## config.mk

```make
export PLATFORM = ihp-sg13g2
export DESIGN_NAME = riscv_hazard_unit_flat
export DESIGN_NICKNAME = d
export VERILOG_FILES = /design/src/rtl/riscv_hazard_unit_if.sv /design/src/rtl/riscv_hazard_unit.sv /design/src/flat_wrapper.sv
export SDC_FILE = /design/constraint.sdc
export NUM_CORES = 1
export LEC_CHECK = 0
export BUFFER_PORTS_ARGS = -buffer_cell sg13g2_buf_2
export CORE_AREA = 20 20 83 86
export CTS_BUF_LIST = sg13g2_buf_4
export CTS_CLUSTER_SIZE = 6
export DETAILED_ROUTE_END_ITERATION = 6
export DIE_AREA = 0 0 103 106
export PLACE_DENSITY = 0.59
export SLEW_MARGIN = 40
export SYNTH_ARGS = -nofsm -noshare
export SYNTH_HDL_FRONTEND = slang
export SYNTH_SLANG_ARGS = --single-unit
```

## constraint.sdc

```tcl
create_clock -name clk_in -period 0.8 [get_ports clk_in]
set_clock_uncertainty 0.05 [all_clocks]
set_input_delay 0.04 -clock clk_in [delete_from_list [all_inputs] [get_ports clk_in]]
set_output_delay 0.04 -clock clk_in [all_outputs]
set_load 0.05 [all_outputs]
```

## src/rtl/riscv_hazard_unit_if.sv

```systemverilog
// ============================================================================
// Module  : riscv_hazard_unit_if
// Purpose : Pipeline-side bundle for riscv_hazard_unit (register indices,
//           write enables, branch resolution, forwarding/stall/flush controls).
//           RISCV_HAZARD_PERF_EN adds the stall/flush performance counters.
// Revision: 1.0  initial release
// ============================================================================
`default_nettype none

interface riscv_hazard_unit_if #(
    parameter int INDEX = 5
`ifdef RISCV_HAZARD_PERF_EN
    ,
    parameter int CNT_W = 32
`endif
);
    logic             id_valid_in;
    logic [INDEX-1:0] id_rs1_in;
    logic [INDEX-1:0] id_rs2_in;
    logic [INDEX-1:0] ex_rs1_in;
    logic [INDEX-1:0] ex_rs2_in;
    logic [INDEX-1:0] ex_rd_in;
    logic             ex_mem_read_in;
    logic [INDEX-1:0] mem_rd_in;
    logic             mem_reg_write_in;
    logic [INDEX-1:0] wb_rd_in;
    logic             wb_reg_write_in;
    logic             branch_taken_in;
    logic [1:0]       fwd_a_out;
    logic [1:0]       fwd_b_out;
    logic             stall_pc_out;
    logic             stall_ifid_out;
    logic             bubble_idex_out;
    logic             flush_ifid_out;
    logic             flush_idex_out;
    logic             flush_exmem_out;
`ifdef RISCV_HAZARD_PERF_EN
    logic [CNT_W-1:0] stall_cnt_out;
    logic [CNT_W-1:0] flush_cnt_out;
`endif

    // Pipeline side: supplies stage state, consumes hazard controls
    modport master (
`ifdef RISCV_HAZARD_PERF_EN
        input  stall_cnt_out, flush_cnt_out,
`endif
        output id_valid_in, id_rs1_in, id_rs2_in, ex_rs1_in, ex_rs2_in, ex_rd_in,
        output ex_mem_read_in, mem_rd_in, mem_reg_write_in, wb_rd_in, wb_reg_write_in,
        output branch_taken_in,
        input  fwd_a_out, fwd_b_out, stall_pc_out, stall_ifid_out, bubble_idex_out,
        input  flush_ifid_out, flush_idex_out, flush_exmem_out
    );

    modport slave (
`ifdef RISCV_HAZARD_PERF_EN
        output stall_cnt_out, flush_cnt_out,
`endif
        input  id_valid_in, id_rs1_in, id_rs2_in, ex_rs1_in, ex_rs2_in, ex_rd_in,
        input  ex_mem_read_in, mem_rd_in, mem_reg_write_in, wb_rd_in, wb_reg_write_in,
        input  branch_taken_in,
        output fwd_a_out, fwd_b_out, stall_pc_out, stall_ifid_out, bubble_idex_out,
        output flush_ifid_out, flush_idex_out, flush_exmem_out
    );
endinterface

`default_nettype wire

```

## src/rtl/riscv_hazard_unit.sv

```systemverilog
// ============================================================================
// Module  : riscv_hazard_unit
// Purpose : EX operand forwarding, LOAD_LAT-cycle load-use stall and taken-branch
//           squash for the 5-stage pipeline. Optional RISCV_HAZARD_PERF_EN adds
//           saturating stall/flush cycle counters.
// Revision: 1.0  initial release
// ============================================================================
`default_nettype none

module riscv_hazard_unit #(
    parameter int INDEX    = 5,
    parameter int LOAD_LAT = 1
`ifdef RISCV_HAZARD_PERF_EN
    ,
    parameter int CNT_W    = 32
`endif
) (
    input  wire logic          clk_in,
    input  wire logic          rst_in,
    riscv_hazard_unit_if.slave bus
);
    localparam int CW = (LOAD_LAT > 1) ? $clog2(LOAD_LAT + 1) : 1;

    typedef enum logic [0:0] {
        RUN   = 1'b0,
        STALL = 1'b1
    } state_t;

    state_t        state;
    state_t        state_nxt;
    logic [CW-1:0] cnt;
    logic [CW-1:0] cnt_nxt;
    logic          luh;
    logic          stall;
    logic          flush;
    logic [1:0]    fwd_a;
    logic [1:0]    fwd_b;

    function automatic logic [1:0] fwd_sel(
        input logic [INDEX-1:0] rs,
        input logic [INDEX-1:0] mem_rd,
        input logic             mem_wr,
        input logic [INDEX-1:0] wb_rd,
        input logic             wb_wr
    );
        logic [1:0] sel;
        sel = 2'b00;
        if (mem_wr && (mem_rd != '0) && (mem_rd == rs)) begin
            sel = 2'b10;
        end else if (wb_wr && (wb_rd != '0) && (wb_rd == rs)) begin
            sel = 2'b01;
        end
        return sel;
    endfunction

    always_comb begin
        fwd_a = fwd_sel(bus.ex_rs1_in, bus.mem_rd_in, bus.mem_reg_write_in,
                        bus.wb_rd_in, bus.wb_reg_write_in);
        fwd_b = fwd_sel(bus.ex_rs2_in, bus.mem_rd_in, bus.mem_reg_write_in,
                        bus.wb_rd_in, bus.wb_reg_write_in);
    end

    assign luh = bus.ex_mem_read_in && (bus.ex_rd_in != '0) && bus.id_valid_in &&
                 ((bus.ex_rd_in == bus.id_rs1_in) || (bus.ex_rd_in == bus.id_rs2_in));

    always_ff @(posedge clk_in or negedge rst_in) begin
        if (!rst_in) begin
            state <= RUN;
            cnt   <= '0;
        end else begin
            state <= state_nxt;
            cnt   <= cnt_nxt;
        end
    end

    // A taken branch squashes everything younger, including an in-flight stall
    always_comb begin
        state_nxt = state;
        cnt_nxt   = cnt;
        stall     = 1'b0;
        flush     = 1'b0;
        if (bus.branch_taken_in) begin
            flush     = 1'b1;
            state_nxt = RUN;
            cnt_nxt   = '0;
        end else begin
            case (state)
                RUN: begin
                    if (luh) begin
                        stall = 1'b1;
                        if (LOAD_LAT > 1) begin
                            state_nxt = STALL;
                            cnt_nxt   = CW'(LOAD_LAT - 1);
                        end
                    end
                end
                STALL: begin
                    stall   = 1'b1;
                    cnt_nxt = cnt - CW'(1);
                    if (cnt == CW'(1)) begin
                        state_nxt = RUN;
                    end
                end
                default: begin
                    state_nxt = RUN;
                    cnt_nxt   = '0;
                end
            endcase
        end
    end

    // Every output, combinational forwarding included, is held low during reset
    assign bus.fwd_a_out       = rst_in ? fwd_a : 2'b00;
    assign bus.fwd_b_out       = rst_in ? fwd_b : 2'b00;
    assign bus.stall_pc_out    = rst_in & stall;
    assign bus.stall_ifid_out  = rst_in & stall;
    assign bus.bubble_idex_out = rst_in & stall;
    assign bus.flush_ifid_out  = rst_in & flush;
    assign bus.flush_idex_out  = rst_in & flush;
    assign bus.flush_exmem_out = rst_in & flush;

`ifdef RISCV_HAZARD_PERF_EN
    logic [CNT_W-1:0] stall_cnt;
    logic [CNT_W-1:0] flush_cnt;

    always_ff @(posedge clk_in or negedge rst_in) begin
        if (!rst_in) begin
            stall_cnt <= '0;
            flush_cnt <= '0;
        end else begin
            if (stall && (stall_cnt != '1)) begin
                stall_cnt <= stall_cnt + CNT_W'(1);
            end
            if (flush && (flush_cnt != '1)) begin
                flush_cnt <= flush_cnt + CNT_W'(1);
            end
        end
    end

    assign bus.stall_cnt_out = stall_cnt;
    assign bus.flush_cnt_out = flush_cnt;
`endif

endmodule

`default_nettype wire

```

## src/flat_wrapper.sv

```systemverilog
// flat-port wrapper written by rule: the top's interface ports become plain ports
module riscv_hazard_unit_flat 
#(
    parameter int INDEX    = 5,
    parameter int LOAD_LAT = 1

)
  (clk_in, rst_in, bus_id_valid_in, bus_id_rs1_in, bus_id_rs2_in, bus_ex_rs1_in, bus_ex_rs2_in, bus_ex_rd_in, bus_ex_mem_read_in, bus_mem_rd_in, bus_mem_reg_write_in, bus_wb_rd_in, bus_wb_reg_write_in, bus_branch_taken_in, bus_fwd_a_out, bus_fwd_b_out, bus_stall_pc_out, bus_stall_ifid_out, bus_bubble_idex_out, bus_flush_ifid_out, bus_flush_idex_out, bus_flush_exmem_out);
  riscv_hazard_unit_if #(.INDEX(INDEX)) bus_i ();
  input  wire logic clk_in;
  input  wire logic rst_in;
  input wire logic [$bits(bus_i.id_valid_in)-1:0] bus_id_valid_in;
  input wire logic [$bits(bus_i.id_rs1_in)-1:0] bus_id_rs1_in;
  input wire logic [$bits(bus_i.id_rs2_in)-1:0] bus_id_rs2_in;
  input wire logic [$bits(bus_i.ex_rs1_in)-1:0] bus_ex_rs1_in;
  input wire logic [$bits(bus_i.ex_rs2_in)-1:0] bus_ex_rs2_in;
  input wire logic [$bits(bus_i.ex_rd_in)-1:0] bus_ex_rd_in;
  input wire logic [$bits(bus_i.ex_mem_read_in)-1:0] bus_ex_mem_read_in;
  input wire logic [$bits(bus_i.mem_rd_in)-1:0] bus_mem_rd_in;
  input wire logic [$bits(bus_i.mem_reg_write_in)-1:0] bus_mem_reg_write_in;
  input wire logic [$bits(bus_i.wb_rd_in)-1:0] bus_wb_rd_in;
  input wire logic [$bits(bus_i.wb_reg_write_in)-1:0] bus_wb_reg_write_in;
  input wire logic [$bits(bus_i.branch_taken_in)-1:0] bus_branch_taken_in;
  output wire logic [$bits(bus_i.fwd_a_out)-1:0] bus_fwd_a_out;
  output wire logic [$bits(bus_i.fwd_b_out)-1:0] bus_fwd_b_out;
  output wire logic [$bits(bus_i.stall_pc_out)-1:0] bus_stall_pc_out;
  output wire logic [$bits(bus_i.stall_ifid_out)-1:0] bus_stall_ifid_out;
  output wire logic [$bits(bus_i.bubble_idex_out)-1:0] bus_bubble_idex_out;
  output wire logic [$bits(bus_i.flush_ifid_out)-1:0] bus_flush_ifid_out;
  output wire logic [$bits(bus_i.flush_idex_out)-1:0] bus_flush_idex_out;
  output wire logic [$bits(bus_i.flush_exmem_out)-1:0] bus_flush_exmem_out;
  assign bus_i.id_valid_in = bus_id_valid_in;
  assign bus_i.id_rs1_in = bus_id_rs1_in;
  assign bus_i.id_rs2_in = bus_id_rs2_in;
  assign bus_i.ex_rs1_in = bus_ex_rs1_in;
  assign bus_i.ex_rs2_in = bus_ex_rs2_in;
  assign bus_i.ex_rd_in = bus_ex_rd_in;
  assign bus_i.ex_mem_read_in = bus_ex_mem_read_in;
  assign bus_i.mem_rd_in = bus_mem_rd_in;
  assign bus_i.mem_reg_write_in = bus_mem_reg_write_in;
  assign bus_i.wb_rd_in = bus_wb_rd_in;
  assign bus_i.wb_reg_write_in = bus_wb_reg_write_in;
  assign bus_i.branch_taken_in = bus_branch_taken_in;
  assign bus_fwd_a_out = bus_i.fwd_a_out;
  assign bus_fwd_b_out = bus_i.fwd_b_out;
  assign bus_stall_pc_out = bus_i.stall_pc_out;
  assign bus_stall_ifid_out = bus_i.stall_ifid_out;
  assign bus_bubble_idex_out = bus_i.bubble_idex_out;
  assign bus_flush_ifid_out = bus_i.flush_ifid_out;
  assign bus_flush_idex_out = bus_i.flush_idex_out;
  assign bus_flush_exmem_out = bus_i.flush_exmem_out;
  riscv_hazard_unit #(.INDEX(INDEX), .LOAD_LAT(LOAD_LAT)) u_core (.clk_in(clk_in), .rst_in(rst_in), .bus(bus_i));
endmodule
```

==> results of run 1 <==
cells in the final DEF (no fill, tap or decap):
| cell | instances |
|---|---|
| buf_2 | 32 |
| xor2_1 | 20 |
| buf_1 | 16 |
| buf_8 | 12 |
| xnor2_1 | 11 |
| buf_4 | 8 |
| buf_16 | 6 |
| nand3_1 | 5 |
| nor3_2 | 5 |
| and2_1 | 3 |
| nor2_1 | 3 |
| nor4_2 | 2 |
| nor3_1 | 2 |
| nor4_1 | 2 |
| nand2b_1 | 2 |
| o21ai_1 | 2 |
| dfrbpq_1 | 2 |
| a22oi_1 | 1 |
| nor2b_1 | 1 |
| nand4_1 | 1 |
| nand2_1 | 1 |
| inv_1 | 1 |
| or4_1 | 1 |
| dlygate4sd3_1 | 1 |
stage by stage:
step | hold slack, ps | TNS [ps] | cell area (um^2)
2_1_floorplan | 45.9 | -707 | 891
3_3_place_gp | 130 | -551 | 1460
3_5_place_dp | 133 | -704 | 1460
4_1_cts | 162 | -503 | 1830
5_1_grt | 171 | -801 | 2000
6_report | 156 | -461 | 2000
layer usage:
| layer | up-vias | track usage (%) | routed length, um |
|---|---|---|---|
| Metal5 | - | 0 | 0 |
| Metal4 | 0 | 0 | 45 |
| Metal1 | 377 | - | - |
| Metal2 | 317 | 10.9 | 1750 |
| Metal3 | 15 | 8.00 | 1840 |
logic make-up after synthesis:
kind of cell           Yosys count
AO/OA/AOI/OAI                    3
XOR/XNOR                        31
buffers and inverters            5
flip-flops                       2
AND/OR/NAND/NOR                 28
worst register-to-register path, stage delays in order (launching register included):
cell	delay [ps]
dfrbpq_1	190
xnor2_1	100
nor2_1	50
cell type report:
class	instances	area [um^2]	share of cell area, %
Clock buffer	3	43.5	2.18
Inverter	1	5.44	0.273
Multi-Input combinational cell	62	798	40.0
Sequential cell	2	98.0	4.91
Timing Repair Buffer	72	1050	52.6
flip-flops by register name (all words and copies together) (netlist names):
register,flops
u_core.cnt,1
u_core.state,1
final timing paths:
path	cells after the start	start	end
max in group asynchronous	2	rst_in	u_core.cnt$_DFFE_PN0P_
min	2	rst_in	u_core.state$_DFF_PN0_
max	7	bus_mem_rd_in[0]	bus_fwd_b_out[0]
min in group clk_in	1	u_core.cnt$_DFFE_PN0P_	u_core.state$_DFF_PN0_
max reg2reg	2	u_core.state$_DFF_PN0_	u_core.cnt$_DFFE_PN0P_
min reg2reg	1	u_core.cnt$_DFFE_PN0P_	u_core.state$_DFF_PN0_
Yosys cell counts:
master and instances:
buf_1 4, xor2_1 20, nand2_1 1, nand3_1 5, xnor2_1 11, a22oi_1 1
nor3_1 7, and2_1 3, dfrbpq_1 2, nand2b_1 2, nor2_1 3, o21ai_1 2
nand4_1 1, or4_1 1, nor4_1 4, nor2b_1 1, inv_1 1
what timing repair did:
item | CTS | global route
pin swaps | 20 | 12
endpoints found under the hold margin | 2 | 0
setup buffers | 1 | 1
cloned | 0 | 0
endpoints found under the setup margin | 7 | 7
hold buffers | 1 | 0
gates resized for setup | 25 | 13
power groups by stage:
stage | Combinational (mW) | Clock (mW) | Sequential (mW)
2_1_floorplan | 0.109 | 0 | 0.137
3_3_place_gp | 0.240 | 0 | 0.136
3_5_place_dp | 0.248 | 0 | 0.136
4_1_cts | 0.307 | 0.174 | 0.136
5_1_grt | 0.368 | 0.181 | 0.135
6_report | 0.347 | 0.171 | 0.136
==> results.md, run 1 <==
- Worst IR Drop VDD: around 1.2 mV
- Largest net degree at the start of global routing: 7
- Crit Path Max Fanout: 2
- Delay-heaviest family, CP: simple AND/OR/NAND/NOR gates
- Sw Share: between 20% and 30%
- Largest family of logic cells by synthesized area: XOR/XNOR gates
- Count of non-filler cells in the finished layout: 140
- Mux cell area share after synthesis: 0%
- Tapcells: 0
- ANT nets after route: 0
- YS warnings: 1
- Clock Path Buffers: 2
- WL/cell: 26.0 um
- FP Rows: 16
- Buf+Inv Stages, Crit Path: 3
- CTS Buf Count: 3
- Yosys top cell by area: xor2_1
- Number of max-fanout violations in the final report: 0
- Hold crit path type: in2async
- Critical-path top delay cell: or4_1
- Root Buffer: buf_4
- I/O pin total: 52
- #FFs+latches synth: 2
- Via count of the first global-routing pass: 748
- Core area: between 3000 and 4000 um^2
- Slew Limit Fails: 0
- Synthesis-to-finish area growth: 129%
- Compound-gate portion of the synthesized area: 3.32%
- Comb power frac: 53.1%
- Cells after Synth: 69
- Final GP Congestion: 0.584
- Total wire length: 3640 um
- Post-Syn Nets: 111
- Syn Area/Cell: 12.6 um^2
- Post-synthesis sequential area ratio: 11.2%
- Status: finished, violations left
- Vias/cell: 5.06
- Diode count: 0
- GR Overflow Total: 0
- Final min period: between 800 and 900 ps
- CP max stage delay: 200 ps
- Fmax: 1130 MHz
- Cell area after synthesis: 873 um^2
- Final setup fails: 7
- DRT Pass-1 Iters: 4
- CP Cell Sequence: buf_16 -> or4_1 -> o21ai_1 -> buf_1 -> nor4_2 -> nor3_2 -> buf_8
- Share of layout cells above drive strength 1: 46.4%
- Initial core utilization: 23.1%
- Final WS setup: -83.7 ps
- Final net count: 184
- Clk Latency, worst-skew pair: 150 ps
- First-pass GRT wire length: ~5300 um
- Die area: 10900 um^2
- Pre-CTS setup slack: -171 ps
- Total global-route track usage: 4.61%
- Simple-Gate Fraction of Synth Area: about 30%
- Required time of the critical path: 710 ps
- Yosys top cell area share: roughly a third
- CTS Sinks: 2
- DRT iter0 DRCs: 8
- PD cells: 327 nW/um^2
- Die Y: 106 um
- Initial antenna violation count: 0
- Power Internal: 0.489 mW
- RSZ-0062 raised after global routing: yes
- Final hold viol count: 0
- XOR/XNOR share of the synthesized area: 51.6%
- Reg2reg setup slack: just under 300 ps
- Sequential Power Share: 20.7%
- Dpl cells: ~130
- Failing checks: setup timing
- Worst-Margin Slew: 181 ps
- Pwr Total: 0.654 mW
- Detail Placement HPWL: 3130 um
- Via count: 709
- Period utilization: 110%
- Synth cell types: 17
- TritonCTS clock tree: built
- Crit end category: output pin
- Synth top area cells: xor2_1 (33%), xnor2_1 (18%), dfrbpq_1 (11%)
- Max_slew headroom: 92.8%
- Switch Pwr: 0.164 mW
- WS Path Type: in2out
- Clock power share: about a quarter
- Drt drc: 0
- Die X: 103 um
- Clock-pin slew on the worst setup and hold paths: 20 ps
- PortBufs: 51
- Max cap viols: 0
- Startpoint Class: primary input
- Post-layout util: between 50% and 60%
- H-tree levels: 1
- Lkg Pwr: approximately 140 nW
- Critical path arrival: 790 ps
- Fillers: about 210
(Power assumes the default switching activity.)
==> run 2: changes to the inputs <==
--- a/config.mk
+++ b/config.mk
@@ -5,13 +5,14 @@
 export SDC_FILE = /design/constraint.sdc
 export NUM_CORES = 1
 export LEC_CHECK = 0
+export ABC_AREA = 1
 export BUFFER_PORTS_ARGS = -buffer_cell sg13g2_buf_2
 export CORE_AREA = 20 20 83 86
 export CTS_BUF_LIST = sg13g2_buf_4
 export CTS_CLUSTER_SIZE = 6
 export DETAILED_ROUTE_END_ITERATION = 6
 export DIE_AREA = 0 0 103 106
-export PLACE_DENSITY = 0.59
+export PLACE_DENSITY = 0.62
 export SLEW_MARGIN = 40
 export SYNTH_ARGS = -nofsm -noshare
 export SYNTH_HDL_FRONTEND = slang
==> results.md, run 2 <==
- Syn Area/Cell: 11.6 um^2 (-8.1%)
- First-pass GRT wire length: 5080 um (-4.1%)
- Initial antenna violation count: 0 (unchanged)
- Fmax: 1210 MHz (+6.7%)
- End of the worst hold path: u_core.state$_DFF_PN0_
- Count of non-filler cells in the finished layout: 140 (unchanged)
- Reg2reg start: u_core.state$_DFF_PN0_
- DP Area: 1450 um^2 (-0.87%)
- Drt drc: 0 (unchanged)
- CP max stage delay: 130 ps (-70 ps)
- Die area: 10900 um^2 (unchanged)
- Metal4 Wirelength: 42 um (-6.7%)
- Root Buffer: buf_4
- Metal3 wire length: 1900 um (+3.1%)
- Share of layout cells above drive strength 1: 47.9% (+1.4 points)
- Synthesis-to-finish area growth: 105%
- Cells after Synth: 84 (+22%)
- Via count of the first global-routing pass: 741 (-0.94%)
- Post-synth top cells: xnor2_1 (16), nand2_1 (13), xor2_1 (13)
- CP Cell Sequence: buf_2 -> xnor2_1 -> nand2_1 -> nor2_2 -> nand2_2 -> nand2_2 -> nand2_2 -> a21oi_2 -> buf_8
- Vias/cell: 5.16 (+1.8%)
- Core area: 3770 um^2 (unchanged)
- Largest registers: u_core.cnt x1, u_core.state x1
- Hold_sp: bus_branch_taken_in
- Initial core utilization: 25.9% (+2.7 points)
- WS Path Type: in2out
- Design area: 2000 um^2 (+0.18%)
- Most common cell after layout, fill and taps aside: buf_2
- Status: finished, violations left
- Post-layout util: 53.0% (+0.096 points)
- Worst IR Drop VDD: 1.29 mV (+3.3%)
- CTS Buf Count: 3 (unchanged)
- Cell area after synthesis: 976 um^2 (+12%)
- Clock-pin slew on the worst setup and hold paths: 20 ps (about the same)
- Dpl cells: 136 (+1.5%)
- Buf+Inv Stages, Crit Path: 2 (-1)
- DRT iter0 DRCs: 27 (+19)
- Synth cell types: 19 (+2)
- I/O pin total: 52 (unchanged)
- Crit end category: output pin
- Worst-Margin Slew: 169 ps (-12.8 ps)
- Critical path arrival: 740 ps (-50 ps)
- WL/cell: 26.4 um (+1.7%)
- GR Overflow Total: 0 (unchanged)
- Slew Limit Fails: 0 (unchanged)
- #FFs+latches synth: 2 (unchanged)
- Wl on Metal2: 1760 um (+0.46%)
- Top FF cell, synth: dfrbpq_1
- Delay-heaviest family, CP: simple AND/OR/NAND/NOR gates
- Reg2reg setup slack: 250 ps (-40 ps)
- Hold slack: 63.9 ps (-91.7 ps)
- Max_slew headroom: 93.3% (+0.51 points)
- H-tree levels: 1 (unchanged)
- Final WS setup: -28.5 ps (+55.2 ps)
- Synth top area cells: xnor2_1 (24%), xor2_1 (19%), dfrbpq_1 (10%)
- Post-Syn Nets: 126 (+14%)
- Required time of the critical path: 710 ps (about the same)
- Crit Path Max Fanout: 3 (+1)
- Largest net degree at the start of global routing: 7 (unchanged)
- YS warnings: 1 (unchanged)
- Final GP Congestion: 0.599 (+2.6%)
- FP Rows: 16 (unchanged)
- Detail Placement HPWL: 2980 um (-5.0%)
- Setup_tns: -100 ps (+360 ps)
- Final min period: 828 ps (-55.2 ps)
- RSZ-0062 raised after global routing: yes
- Critical-path top delay cell: a21oi_2
- ANT nets after route: 0 (unchanged)
- Total global-route track usage: 4.42% (-0.19 points)
- Pwr Total: 0.649 mW (-0.71%)
- Total wire length: 3700 um (+1.7%)
- Reg2reg end: u_core.cnt$_DFFE_PN0P_
- Yosys top cell by area: xnor2_1
- Cell mode on critical path: nand2_2
- Max cap viols: 0 (unchanged)
- Via count: 722 (+1.8%)
- Clk Latency, worst-skew pair: 150 ps (about the same)
- Commonest non-fill, non-tap cells in the layout: buf_2 (27), buf_8 (19), xnor2_1 (16), xor2_1 (13), nand2_1 (9)
- Count of hold-fix buffers inserted at cts: 0 (-1)
- TritonCTS clock tree: built
- Tapcells: 0 (unchanged)
- Hold depth: 4
- DRT Pass-1 Iters: 4 (unchanged)
- Pre-CTS setup slack: -68.3 ps (+103 ps)
- Die X: 103 um (unchanged)
- Clock Path Buffers: 2 (unchanged)
- Most numerous cell in the Yosys netlist: xnor2_1
- Worst reg-to-reg path cell count: 3 (+1)
- Number of max-fanout violations in the final report: 0 (unchanged)
- Startpoint Class: primary input
- Yosys top cell area share: 23.8% (-9.5 points)
- CTS Sinks: 2 (unchanged)
- Post-synthesis sequential area ratio: 10.0% (-1.2 points)
- Final net count: 184 (unchanged)
- Period utilization: 104% (-6.9 points)
- Die Y: 106 um (unchanged)
- PortBufs: 51 (unchanged)
- Failing checks: setup timing
- PD cells: 325 nW/um^2 (-0.89%)
- Diode count: 0 (unchanged)
- Lkg Pwr: 138 nW (+2.1%)
- Final hold viol count: 0 (unchanged)
- Hold crit path type: in2reg
- Final setup fails: 5 (-2)
## run 2: power by group
part                 switching (mW)  internal [mW]  total, mW
sequential     0.000000000000000509          0.136      0.136
combinational                 0.130          0.211      0.341
clock                        0.0366          0.135      0.172
## run 2: tightest hold or removal path: stages
cell      delay, ps
buf_2            60
inv_1            50
nand2b_1         50
nor2_1           30
## run 2: area by class of cell
class                   instances  area [um^2]
multi-input cells              74          867
clock buffers                   3         43.5
repair buffers                 57          963
inverters                       4         27.2
flip-flops and latches          2         98.0
fillers                       203         1770
## run 2: how the worst max path moves through the flow
stage / start / endpoint / slack [ps] / cells after the start
3_3_place_gp: bus_ex_rd_in[4] / bus_bubble_idex_out / -50 / 9
2_1_floorplan: bus_ex_rd_in[4] / bus_stall_ifid_out / -80 / 8
4_1_cts: bus_id_rs1_in[2] / bus_bubble_idex_out / -30 / 9
3_5_place_dp: bus_ex_rd_in[2] / bus_bubble_idex_out / -70 / 9
5_1_grt: bus_ex_rs2_in[4] / bus_fwd_b_out[0] / -80 / 7
6_report: bus_id_rs1_in[0] / bus_bubble_idex_out / -30 / 9
## run 2: layer usage
metal	global-route usage, %	part of all wire, %	up-vias
Metal1	-	-	380
Metal2	10.0	48	336
Metal3	7.93	51	6
Metal4	0	1.1	0
Metal5	0	0	-
## run 2: logic make-up (layout without fill, tap and decap cells)
| logic type | count (synthesis) | count (layout) | share of synthesized area (%) |
|---|---|---|---|
| and+or+nand+nor | 41 | 41 | 37.4 |
| DFF | 2 | 2 | 10.0 |
| buffers and inverters | 8 | 64 | 5.20 |
| xor gates and xnor gates | 29 | 29 | 43.1 |
| AOI/OAI and AO/OA | 4 | 4 | 4.28 |
## run 2: what timing repair did
| action | CTS | global route |
|---|---|---|
| cloned | 0 | 0 |
| hold endpoints to repair | 0 | 0 |
| setup buffers | 0 | 1 |
| pin swaps | 18 | 20 |
| endpoints found under the setup margin | 6 | 7 |
| resized for setup | 24 | 23 |
